**src/rtl/dsp_pkg.sv**
```systemverilog
// Shared DSP definitions: coefficient address map helpers and the
// coefficient-loader FSM state encoding.
package dsp_pkg;

    typedef enum logic {
        ST_IDLE    = 1'b0,
        ST_PENDING = 1'b1
    } loader_state_e;

    // Address map of an order-n IIR coefficient set: b0..bn, then a1..an.
    localparam int B_BASE = 0;

    function automatic int a_base(input int n);
        return n + 1;
    endfunction

    function automatic int last_addr(input int n);
        return 2 * n;
    endfunction

endpackage

```
**src/rtl/iir_coeff_loader.sv**
```systemverilog
// Double-buffered IIR coefficient loader: writes land in a shadow bank and
// are transferred to the active bank atomically on a sample boundary.
module iir_coeff_loader
    import dsp_pkg::*;
#(
    parameter int                     N           = 2,
    parameter int                     COEFF_WIDTH = 16,
    parameter int                     ADDR_WIDTH  = 3,
    parameter logic [COEFF_WIDTH-1:0] RESET_B0    = 16'h4000
) (
    input  logic                         rst_n,
    input  logic                         clk,
    input  logic                         wr_valid,
    output logic                         wr_ready,
    input  logic [ADDR_WIDTH-1:0]        wr_addr,
    input  logic [COEFF_WIDTH-1:0]       wr_data,
    input  logic                         commit,
    input  logic                         abort,
    input  logic                         sample_strobe,
    output logic                         pending,
    output logic                         applied,
    output logic                         addr_err,
    output logic [COEFF_WIDTH*(N+1)-1:0] packed_b_coeffs,
    output logic [COEFF_WIDTH*N-1:0]     packed_a_coeffs
);

    localparam int                    NUM_COEFFS = last_addr(N) + 1;
    localparam int                    A_BASE     = a_base(N);
    localparam logic [ADDR_WIDTH-1:0] LAST_ADDR  = ADDR_WIDTH'(last_addr(N));

    typedef logic [COEFF_WIDTH-1:0] coeff_t;

    coeff_t        shadow_q [NUM_COEFFS];
    coeff_t        active_q [NUM_COEFFS];
    loader_state_e state_q, state_d;
    logic          applied_q, addr_err_q, addr_err_d;
    logic          do_shadow_write, do_restore, do_apply;
    logic          wr_fire, addr_ok;

    assign wr_ready = (state_q == ST_IDLE);
    assign pending  = (state_q == ST_PENDING);
    assign applied  = applied_q;
    assign addr_err = addr_err_q;
    assign wr_fire  = wr_valid && wr_ready;
    assign addr_ok  = (wr_addr <= LAST_ADDR);

    // NOTE: every signal gets a default before the case so no path leaves it
    // unassigned; otherwise synthesis infers a latch.
    always_comb begin
        state_d         = state_q;
        do_shadow_write = 1'b0;
        do_restore      = 1'b0;
        do_apply        = 1'b0;
        addr_err_d      = addr_err_q;
        case (state_q)
            ST_IDLE: begin
                if (abort) begin
                    do_restore = 1'b1;
                end else begin
                    do_shadow_write = wr_fire && addr_ok;
                    if (commit) begin
                        state_d    = ST_PENDING;
                        addr_err_d = 1'b0;
                    end
                end
                // A bad address is flagged even if abort discards the write.
                if (wr_fire && !addr_ok) addr_err_d = 1'b1;
            end
            ST_PENDING: begin
                if (abort) begin
                    do_restore = 1'b1;
                    state_d    = ST_IDLE;
                end else if (sample_strobe) begin
                    do_apply = 1'b1;
                    state_d  = ST_IDLE;
                end
            end
            default: state_d = ST_IDLE;
        endcase
    end

    // NOTE: state is updated with non-blocking assignments so every flop
    // samples pre-edge values; that is what makes the bank swap atomic.
    always_ff @(posedge clk or negedge rst_n) begin
        if (!rst_n) begin
            state_q    <= ST_IDLE;
            applied_q  <= 1'b0;
            addr_err_q <= 1'b0;
            // NOTE: both banks are reset explicitly; they are small flop arrays
            // feeding the filter directly, so they must never power up as X.
            for (int i = 0; i < NUM_COEFFS; i++) begin
                shadow_q[i] <= (i == B_BASE) ? RESET_B0 : '0;
                active_q[i] <= (i == B_BASE) ? RESET_B0 : '0;
            end
        end else begin
            state_q    <= state_d;
            applied_q  <= do_apply;
            addr_err_q <= addr_err_d;
            for (int i = 0; i < NUM_COEFFS; i++) begin
                if (do_restore) begin
                    shadow_q[i] <= active_q[i];
                end else if (do_shadow_write && wr_addr == ADDR_WIDTH'(i)) begin
                    shadow_q[i] <= wr_data;
                end
                if (do_apply) active_q[i] <= shadow_q[i];
            end
        end
    end

    for (genvar i = 0; i <= N; i++) begin : g_pack_b
        assign packed_b_coeffs[i*COEFF_WIDTH +: COEFF_WIDTH] = active_q[B_BASE+i];
    end

    for (genvar i = 1; i <= N; i++) begin : g_pack_a
        assign packed_a_coeffs[(i-1)*COEFF_WIDTH +: COEFF_WIDTH] = active_q[A_BASE+i-1];
    end

endmodule

```
**config.mk**
```make
export PLATFORM = asap7
export DESIGN_NAME = iir_coeff_loader
export DESIGN_NICKNAME = d
export VERILOG_FILES = /design/src/rtl/dsp_pkg.sv /design/src/rtl/iir_coeff_loader.sv
export SDC_FILE = /design/constraint.sdc
export NUM_CORES = 1
export LEC_CHECK = 0
export ABC_AREA = 1
export BUFFER_PORTS_ARGS = -buffer_cell BUFx4_ASAP7_75t_R
export CAP_MARGIN = 20
export CORE_UTILIZATION = 55
export CORNER = TC
export CTS_BUF_LIST = BUFx2_ASAP7_75t_R
export DETAILED_ROUTE_END_ITERATION = 6
export PLACE_DENSITY = 0.88
export SLEW_MARGIN = 5
export SYNTH_ARGS = -nofsm -noshare
export SYNTH_HDL_FRONTEND = slang
export SYNTH_SLANG_ARGS = --single-unit
```
**constraint.sdc**
```tcl
# times in ps, capacitances in fF
create_clock -name clk -period 210 [get_ports clk]
set_input_delay 42 -clock clk [delete_from_list [all_inputs] [get_ports clk]]
set_output_delay 42 -clock clk [all_outputs]
set_load 2 [all_outputs]
```
==> results of run 1 <==
final timing paths:
kind	end	slack, ps	cells past startpoint
worst max register to register	shadow_q[57]	-62	8
worst min register to register	packed_b_coeffs[5]	62	2
min in group clk	pending	18	5
worst max-delay path	shadow_q[57]	-62	8
max in group asynchronous	packed_b_coeffs[14]	113	4
worst min-delay path	packed_b_coeffs[13]	7	4
power groups by stage:
stage	sequential [uW]	combinational, uW	clock [uW]
2_1_floorplan	1180	724	0
6_report	1190	1870	499
3_3_place_gp	1200	1070	0
3_5_place_dp	1200	1090	0
4_1_cts	1170	1540	474
5_1_grt	1200	1910	515
cell families after synthesis:
| group | Yosys count | share of synthesized area |
|---|---|---|
| other cells | 1 | 0.000363 |
| compound gates | 171 | 0.126 |
| buf+inv | 228 | 0.104 |
| simple gates | 351 | 0.257 |
| flops | 163 | 0.512 |
cell usage after synthesis:
master and number:
AND3x1_ASAP7_75t_R 1, NAND2x2_ASAP7_75t_R 1, NOR2x1_ASAP7_75t_R 103, DFFASRHQNx1_ASAP7_75t_R 163
BUFx12f_ASAP7_75t_R 2, INVx4_ASAP7_75t_R 1, AO21x1_ASAP7_75t_R 161, BUFx2_ASAP7_75t_R 11
BUFx6f_ASAP7_75t_R 7, INVx1_ASAP7_75t_R 185, INVx3_ASAP7_75t_R 1, OAI21x1_ASAP7_75t_R 5
AOI21x1_ASAP7_75t_R 5, OR3x1_ASAP7_75t_R 2, BUFx3_ASAP7_75t_R 18, NAND2x1_ASAP7_75t_R 241
BUFx4f_ASAP7_75t_R 3, TIEHIx1_ASAP7_75t_R 1, NAND3x1_ASAP7_75t_R 3
final cells by class:
cell class | instances | share of cell area
clock buffer | 17 | 0.00683
timing repair buffer | 382 | 0.250
tap | 108 | 0.0173
tie | 163 | 0.0393
multi-input combinational | 522 | 0.288
inverter | 187 | 0.0496
clock inverter | 15 | 0.00843
sequential | 163 | 0.340
layer usage:
layer,up-vias,track usage,share of wire
M2,5932,0.319,0.25
M4,223,0.0444,0.17
M7,-,0,0
M1,3579,-,-
M5,0,0.0480,0.060
M3,1414,0.341,0.53
M6,0,0,0
stage by stage:
stage	cell area, sq um	worst slack, ps	std cells	setup TNS (ps)
floorplan	129	-41.2	1076	-4921
global placement	144	-17.1	1298	-1807
detailed placement	144	-20.1	1298	-2162
CTS	170	-49.8	1494	-7829
global route	182	-66.0	1557	-11904
finish	182	-62.2	1557	-10255
sequential cells by signal, summed over array words and instances (netlist names):
signal,flops
shadow_q,80
packed_b_coeffs,48
packed_a_coeffs,32
addr_err,1
applied,1
pending,1
critical path, cell delays in order (launching register included):
cell and delay, ps:
DFFASRHQNx1_ASAP7_75t_R 83, BUFx3_ASAP7_75t_R 30, NAND2x2_ASAP7_75t_R 12, BUFx6f_ASAP7_75t_R 20, NOR2x2_ASAP7_75t_R 12, AOI21x1_ASAP7_75t_R 26
BUFx6f_ASAP7_75t_R 34, NAND2x2_ASAP7_75t_R 12, NAND2x1_ASAP7_75t_R 14
timing repair:
| item | CTS | global route |
|---|---|---|
| cloned | 25 | 2 |
| hold buffers | 6 | 1 |
| setup endpoints to repair | 244 | 246 |
| gates resized for setup | 248 | 127 |
| endpoints found under the hold margin | 21 | 1 |
| setup buffers | 133 | 62 |
| pin swaps | 20 | 57 |
==> results.toml, run 1 <==
[run_status]
run_status = "finished, violations left"
failing_checks = "negative setup slack"

[place]
post-dp-hpwl_um = 1870
place_congestion = 0.571
io_buffers = 108

[worst_setup_path]
setup.worst_path.end_class = "flip-flop"
worst-setup-path-type = "flip-flop to flip-flop"
timing.critical_path.required_ps = 278
top_fanout_value_on_the_critical_path = 8
worst_setup_path_start_kind = "flip-flop"
setup.worst_path.start = "pending"
reg2reg_from = "pending"
worstPathArrival_ps = 341

[job]
cap_viol_max_count = 0

[detailed_routing]
m3_wirelength_um = 2270
drtIter0Drc = 297
route.detailed.drc = 0
route.m4.wl_um = 714
drt_pass1_iterations = 4
ant_nets = 0
average_wire_length_per_cell_after_detail_routing_um = 2.76
via_per_inst = 7.16
m2Wirelength_um = 1070
vias = 11148
wl_um = 4300

[synthesis]
netlist.top_cell.by_area = "DFFASRHQNx1_ASAP7_75t_R"
synth.yosys.seq_area_share = 0.512
post_synth_main_area_contributors = "DFFASRHQNx1_ASAP7_75t_R (51%), NAND2x1_ASAP7_75t_R (17%), AO21x1_ASAP7_75t_R (12%), NOR2x1_ASAP7_75t_R (7.5%), INVx1_ASAP7_75t_R (6.7%)"
yosys_warnings = 1
netlist_instances = 914
mappedNetlistArea_sq_um = 121
ys_ff_latch = 163
ys_types = 19
synth_top_area_share = 0.512
synth.avg_cell_area_sq_um = 0.132

[sta]
setup-violations-final = 246
worst-slew-pin-transition_ps = 109
fmax_mhz = 3670
period_needed_ps = 272
timing.slew.headroom = 0.659
worst_clock_skew_ps = 9.61
finalCritPeriodShare = 1.30
grt_setup_unrepaired = "yes"
worst_hold_slack_across_all_endpoints_ps = 6.90
final_hold_viol_count = 0
timing.final.ws_setup_ps = -62.2
finalMaxSlewViolations = 0

[floorplan]
die_area_sq_um = 282
io-pin-count = 109
die_height_um = 16.8
coreArea_sq_um = 215
dieWidth_um = 16.8
rows = 54
floorplan.initialDensity = 0.561

[layout]
finalNetCount = 1461
final_common_cell = "BUFx3_ASAP7_75t_R"
areaGrowthSynthToFinish_pct = 50.5
drive_above_1_share = 0.391
layout.cells.most_common_list = "BUFx3_ASAP7_75t_R (200), NAND2x1_ASAP7_75t_R (164), DFFASRHQNx1_ASAP7_75t_R (163), TIEHIx1_ASAP7_75t_R (163), AO21x1_ASAP7_75t_R (161)"
multi_input_area_sq_um = 52.3
n_antenna_cell = 0
post-route-util = 0.845
layout.area.seq_sq_um = 61.8
num-fill-cells = 589

[clock_network]
htreeDepth = 4
clk_pin_slew_ps = 47
clock_latency_ps = 93
cts_max_path_buffers = 2
tritoncts_clock_tree = "done"
tritoncts.num_buffers = 17
clock_sinks = 163
cts_root_buf = "BUFx2_ASAP7_75t_R"

[pwr]
report.power.total_uw = 3560
internal_power_summed_over_all_cells_uw = 2180
net_load_switching_power_uw = 1380
cellPowerDensity_mw_per_mm2 = 19600
p_seq_frac = 0.335
worst_ir_drop_vdd_v = 0.00644
combPwrFrac = 0.525
p_leak_uw = 0.148
power_frac_clock = 0.140
power.switching_fraction = 0.388

[global_route]
grt_pass1_wl_um = 5380
grt_util_all_layers = 0.154
overflow = 0
grt_start_max_net_pins = 34
via_count_of_the_first_global_routing_pass = 9552

[hold_path]
min-delay-path-class = "primary input to asynchronous set/reset pin"
No activity file was read; power rests on OpenSTA's default activity.
==> run 2, diff against run 1 <==
- CORE_UTILIZATION: 55 -> 50
- CTS_CLUSTER_SIZE: unset -> 25
- PLACE_DENSITY: 0.88 -> 0.82
==> run 2 against run 1 <==
Effect of this change: the flow still finishes with violations (negative setup slack); register-to-register slack better by 4 ps; worst hold slack better by 0.32 ps; clock skew is 0.051 ps lower; worst setup slack better by 4.3 ps; utilization is 10 points lower; sequential share of layout area is 0.73 points higher; critical path type unchanged; largest cell class unchanged; largest power group unchanged.
==> results.toml, run 2 (same netlist as run 1, synthesis figures left out) <==
[run_status]
run_status = "finished, violations left"
failing_checks = "negative setup slack"

[layout]
largest-register = "shadow_q"
finalNetCount = 1426
num-fill-cells = 843
layout.cells.most_common_list = "NAND2x1_ASAP7_75t_R (203), BUFx3_ASAP7_75t_R (169), DFFASRHQNx1_ASAP7_75t_R (163), TIEHIx1_ASAP7_75t_R (163), AO21x1_ASAP7_75t_R (161)"
post-route-util = 0.745
layout.area.seq_sq_um = 61.8
areaGrowthSynthToFinish_pct = 47.4
final_common_cell = "NAND2x1_ASAP7_75t_R"
drive_above_1_share = 0.378
multi_input_area_sq_um = 52.7
n_antenna_cell = 0
largest_reg_flops = 80

[detailed_routing]
vias = 10166
route.m4.wl_um = 588
route.detailed.drc = 0
ant_nets = 0
via_per_inst = 6.66
wl_um = 3590
drtIter0Drc = 233
m3_wirelength_um = 1890
average_wire_length_per_cell_after_detail_routing_um = 2.35
drt_pass1_iterations = 4
m2Wirelength_um = 980

[clock_network]
cts_root_buf = "BUFx2_ASAP7_75t_R"
tritoncts_clock_tree = "done"
clock_latency_ps = 91
tritoncts.num_buffers = 17
clock_sinks = 163
cts_max_path_buffers = 2
clk_pin_slew_ps = 42
htreeDepth = 4

[sta]
worst_hold_slack_across_all_endpoints_ps = 7.22
worst-slew-pin-transition_ps = 94.8
period_needed_ps = 268
final_hold_viol_count = 0
timing.final.ws_setup_ps = -57.8
timing.slew.headroom = 0.704
finalCritPeriodShare = 1.28
grt_setup_unrepaired = "yes"
finalMaxSlewViolations = 0
final.setup.tns_ps = -9954
worst_clock_skew_ps = 9.56
setup-violations-final = 245
fmax_mhz = 3730

[pwr]
p_leak_uw = 0.141
report.power.total_uw = 3420
worst_ir_drop_vdd_v = 0.00726
cellPowerDensity_mw_per_mm2 = 19200

[global_route]
grt_util_all_layers = 0.124
grt_pass1_wl_um = 4750
grt_start_max_net_pins = 48
via_count_of_the_first_global_routing_pass = 8873
overflow = 0

[hold_path]
min-delay-path-class = "primary input to asynchronous set/reset pin"

[worst_setup_path]
timing.critical_path.required_ps = 280
worstPathArrival_ps = 338
top_fanout_value_on_the_critical_path = 7
worst-setup-path-type = "flip-flop to flip-flop"
worst_setup_path_start_kind = "flip-flop"
timing.reg2reg.setup_slack_ps = -58
setup.worst_path.end_class = "flip-flop"

[place]
post-dp-hpwl_um = 1860
placement.setup.worst_slack_ps = -27.9
place_congestion = 0.569
io_buffers = 108

[floorplan]
die_height_um = 17.5
rows = 57
coreArea_sq_um = 239
io-pin-count = 109
dieWidth_um = 17.5
floorplan.initialDensity = 0.506
die_area_sq_um = 307

[job]
cap_viol_max_count = 0
==> run 2: per-stage QoR <==
| stage | area [sq um] | cells |
|---|---|---|
| floorplan | 129 | 1076 |
| global placement | 145 | 1311 |
| detailed placement | 145 | 1311 |
| CTS | 170 | 1476 |
| global route | 178 | 1526 |
| finish | 178 | 1526 |
==> run 2: layout make-up <==
type | count | share of cell area
clock buffer | 20 | 0.00820
clock inverter | 10 | 0.00443
inverter | 187 | 0.0502
multi-input combinational | 522 | 0.297
sequential | 163 | 0.348
tap | 114 | 0.0187
tie | 163 | 0.0401
timing repair buffer | 347 | 0.234
==> run 2: power by group <==
part / internal (uW) / switching, uW / total [uW]
clock network: 116 / 338 / 454
registers: 1050 / 137 / 1180
logic: 973 / 807 / 1780
==> run 2: what timing repair did <==
action,CTS,global route
endpoints found under the setup margin,243,245
hold endpoints to repair,44,0
setup buffers,109,47
pin swaps,18,20
hold buffers,6,0
resized for setup,292,96
cloned,20,4
==> run 2: worst max-delay path: stages, from the launching register on <==
cell                     delay [ps]
DFFASRHQNx1_ASAP7_75t_R          79
INVx3_ASAP7_75t_R                12
BUFx3_ASAP7_75t_R                20
BUFx6f_ASAP7_75t_R               16
AND3x4_ASAP7_75t_R               34
BUFx12f_ASAP7_75t_R              28
BUFx12f_ASAP7_75t_R              25
NOR2x2_ASAP7_75t_R               10
AO21x1_ASAP7_75t_R               17
==> run 2: final timing paths <==
| path | start | cells past startpoint | endpoint |
|---|---|---|---|
| worst max-delay path | pending | 8 | packed_b_coeffs[24] |
| worst min-delay path | rst_n | 4 | packed_b_coeffs[39] |
| worst max register to register | pending | 8 | packed_b_coeffs[24] |
| worst min register to register | shadow_q[1] | 2 | packed_a_coeffs[17] |
| max in group asynchronous | rst_n | 4 | packed_b_coeffs[14] |
| min in group clk | commit | 5 | pending |
==> run 2: metal layers <==
layer | vias up | share of wire | GRT usage
M4 | 126 | 0.16 | 0.0337
M7 | - | 0 | 0
M5 | 0 | 0.036 | 0.0283
M3 | 1099 | 0.53 | 0.264
M1 | 3508 | - | -
M2 | 5433 | 0.27 | 0.278
M6 | 0 | 0 | 0
==> run 3, diff against run 2 <==
- CORE_UTILIZATION: 50 -> 45
- PLACE_DENSITY: 0.82 -> 0.76
==> run 3 against run 2 <==
Effect of this change: the flow still finishes with violations (negative setup slack); combinational power rose by 2%; flip-flop and latch count stayed put; die area up 9.8%; critical path depth unchanged; clock power is 2% lower; fmax up 3.3%; cell count grew 2.0%; clock skew is 1.6 ps lower; highest routed layer unchanged.
==> results.toml, run 3 (same netlist as run 1, synthesis figures left out) <==
[worst_setup_path]
setup.worst_path.end_class = "flip-flop"
worst_setup_path_start_kind = "flip-flop"
critical_path.max_stage_delay_ps = 79
top_fanout_value_on_the_critical_path = 6
worstPathArrival_ps = 328
timing.reg2reg.setup_slack_ps = -49
timing.critical_path.buf_inv = 3
cp_slowest_cell = "DFFASRHQNx1_ASAP7_75t_R"
timing.critical_path.required_ps = 279
worst-setup-path-type = "flip-flop to flip-flop"
critPathTopFamily = "buffers and inverters"
timing.critical_path.cells = "BUFx3 > NAND2x2 > BUFx6f > NOR2x2 > AOI21x1 > BUFx6f > NAND2x2 > NAND2x1"

[clock_network]
tritoncts.num_buffers = 17
htreeDepth = 4
clock_latency_ps = 89
tritoncts_clock_tree = "done"
cts_max_path_buffers = 2
clk_pin_slew_ps = 42
cts_root_buf = "BUFx2_ASAP7_75t_R"
clock_sinks = 163

[layout]
finish.cell_count_without_fillers = 1556
largest_reg_flops = 80
multi_input_area_sq_um = 54.8
drive_above_1_share = 0.416
largest-register = "shadow_q"
layout.cells.most_common_list = "BUFx3_ASAP7_75t_R (182), NAND2x1_ASAP7_75t_R (172), DFFASRHQNx1_ASAP7_75t_R (163), TIEHIx1_ASAP7_75t_R (163), AO21x1_ASAP7_75t_R (161)"
post-route-util = 0.689
final_common_cell = "BUFx3_ASAP7_75t_R"
layout.area.seq_sq_um = 61.8
n_antenna_cell = 0
finalNetCount = 1448
areaGrowthSynthToFinish_pct = 50.9
num-fill-cells = 1087

[sta]
finalMaxSlewViolations = 0
grt_setup_unrepaired = "yes"
setup-violations-final = 246
worst-slew-pin-transition_ps = 127
fmax_mhz = 3860
finalCritPeriodShare = 1.23
period_needed_ps = 259
timing.final.ws_setup_ps = -49.3
final_hold_viol_count = 0
timing.slew.headroom = 0.603
worst_clock_skew_ps = 7.94

[global_route]
grt_use_m2 = 0.260
grt_pass1_wl_um = 4730
grt.busiest_layer = "M2"
grt_util_all_layers = 0.112
grt_util_m4 = 0.0274
grt_start_max_net_pins = 51
via_count_of_the_first_global_routing_pass = 8731
overflow = 0
global_route.usage.m3 = 0.231

[place]
post-dp-hpwl_um = 1880
io_buffers = 108
place_congestion = 0.559
placedCellCount = 1324

[floorplan]
floorplan.initialDensity = 0.456
io-pin-count = 109
dieWidth_um = 18.4
coreArea_sq_um = 264
rows = 60
die_area_sq_um = 337
die_height_um = 18.4

[detailed_routing]
average_wire_length_per_cell_after_detail_routing_um = 2.06
ant_nets = 0
drtIter0Drc = 279
wl_um = 3210
route.detailed.drc = 0
drt_pass1_iterations = 3
via_per_inst = 6.38
vias = 9935

[run_status]
failing_checks = "negative setup slack"
run_status = "finished, violations left"

[pwr]
report.power.total_uw = 3440
cellPowerDensity_mw_per_mm2 = 18900
worst_ir_drop_vdd_v = 0.00934
p_leak_uw = 0.145

[hold_path]
min-delay-path-class = "primary input to asynchronous set/reset pin"

[job]
cap_viol_max_count = 0
==> run 3: worst paths after layout <==
kind	start	to	cells after the start
min reg2reg	shadow_q[37]	packed_b_coeffs[37]	2
max	pending	shadow_q[17]	8
min	rst_n	packed_b_coeffs[15]	4
max reg2reg	pending	shadow_q[17]	8
min in group clk	sample_strobe	pending	5
max in group asynchronous	rst_n	packed_b_coeffs[14]	4
==> run 3: routing by layer <==
layer / vias to the layer above / wire length [um]
M3: 858 / 1660
M6: 0 / 0
M2: 5428 / 1000
M7: - / 0
M4: 96 / 460
M5: 0 / 89
M1: 3553 / -
==> run 3: cell type report <==
type,count,share of cell area
inverters,187,0.0495
flip-flops and latches,163,0.340
clock inverters,12,0.00465
well taps,120,0.0192
multi-input cells,522,0.301
clock buffers,20,0.00801
repair buffers,369,0.239
tie cells,163,0.0392
==> run 3: metrics by stage <==
step / cell area (sq um) / TNS [ps] / hold slack [ps] / setup slack, ps
global route: 182 / -10611 / 5.52 / -59.5
floorplan: 129 / -4921 / 15.3 / -41.2
global placement: 146 / -1603 / 54.0 / -15.3
detailed placement: 146 / -1961 / 53.7 / -18.1
CTS: 175 / -8024 / 8.50 / -48.4
finish: 182 / -8832 / 9.96 / -49.3
==> run 3: power breakdown <==
part / switching [uW] / internal (uW) / total [uW]
logic: 805 / 1010 / 1820
clock network: 328 / 115 / 443
registers: 131 / 1050 / 1180
total: 1260 / 2170 / 3440
==> run 3: what timing repair did <==
item	CTS	global route
resized for setup	354	69
cloned	23	0
hold buffers	6	1
endpoints found under the setup margin	243	247
hold endpoints to repair	60	1
setup buffers	120	51
pin swaps	50	60
==> run 3: worst reg2reg max path, stage delays in order, from the launching register on <==
cell and delay (ps):
DFFASRHQNx1_ASAP7_75t_R 79, BUFx3_ASAP7_75t_R 29, NAND2x2_ASAP7_75t_R 14, BUFx6f_ASAP7_75t_R 20, NOR2x2_ASAP7_75t_R 11, AOI21x1_ASAP7_75t_R 28, BUFx6f_ASAP7_75t_R 35, NAND2x2_ASAP7_75t_R 12
NAND2x1_ASAP7_75t_R 13
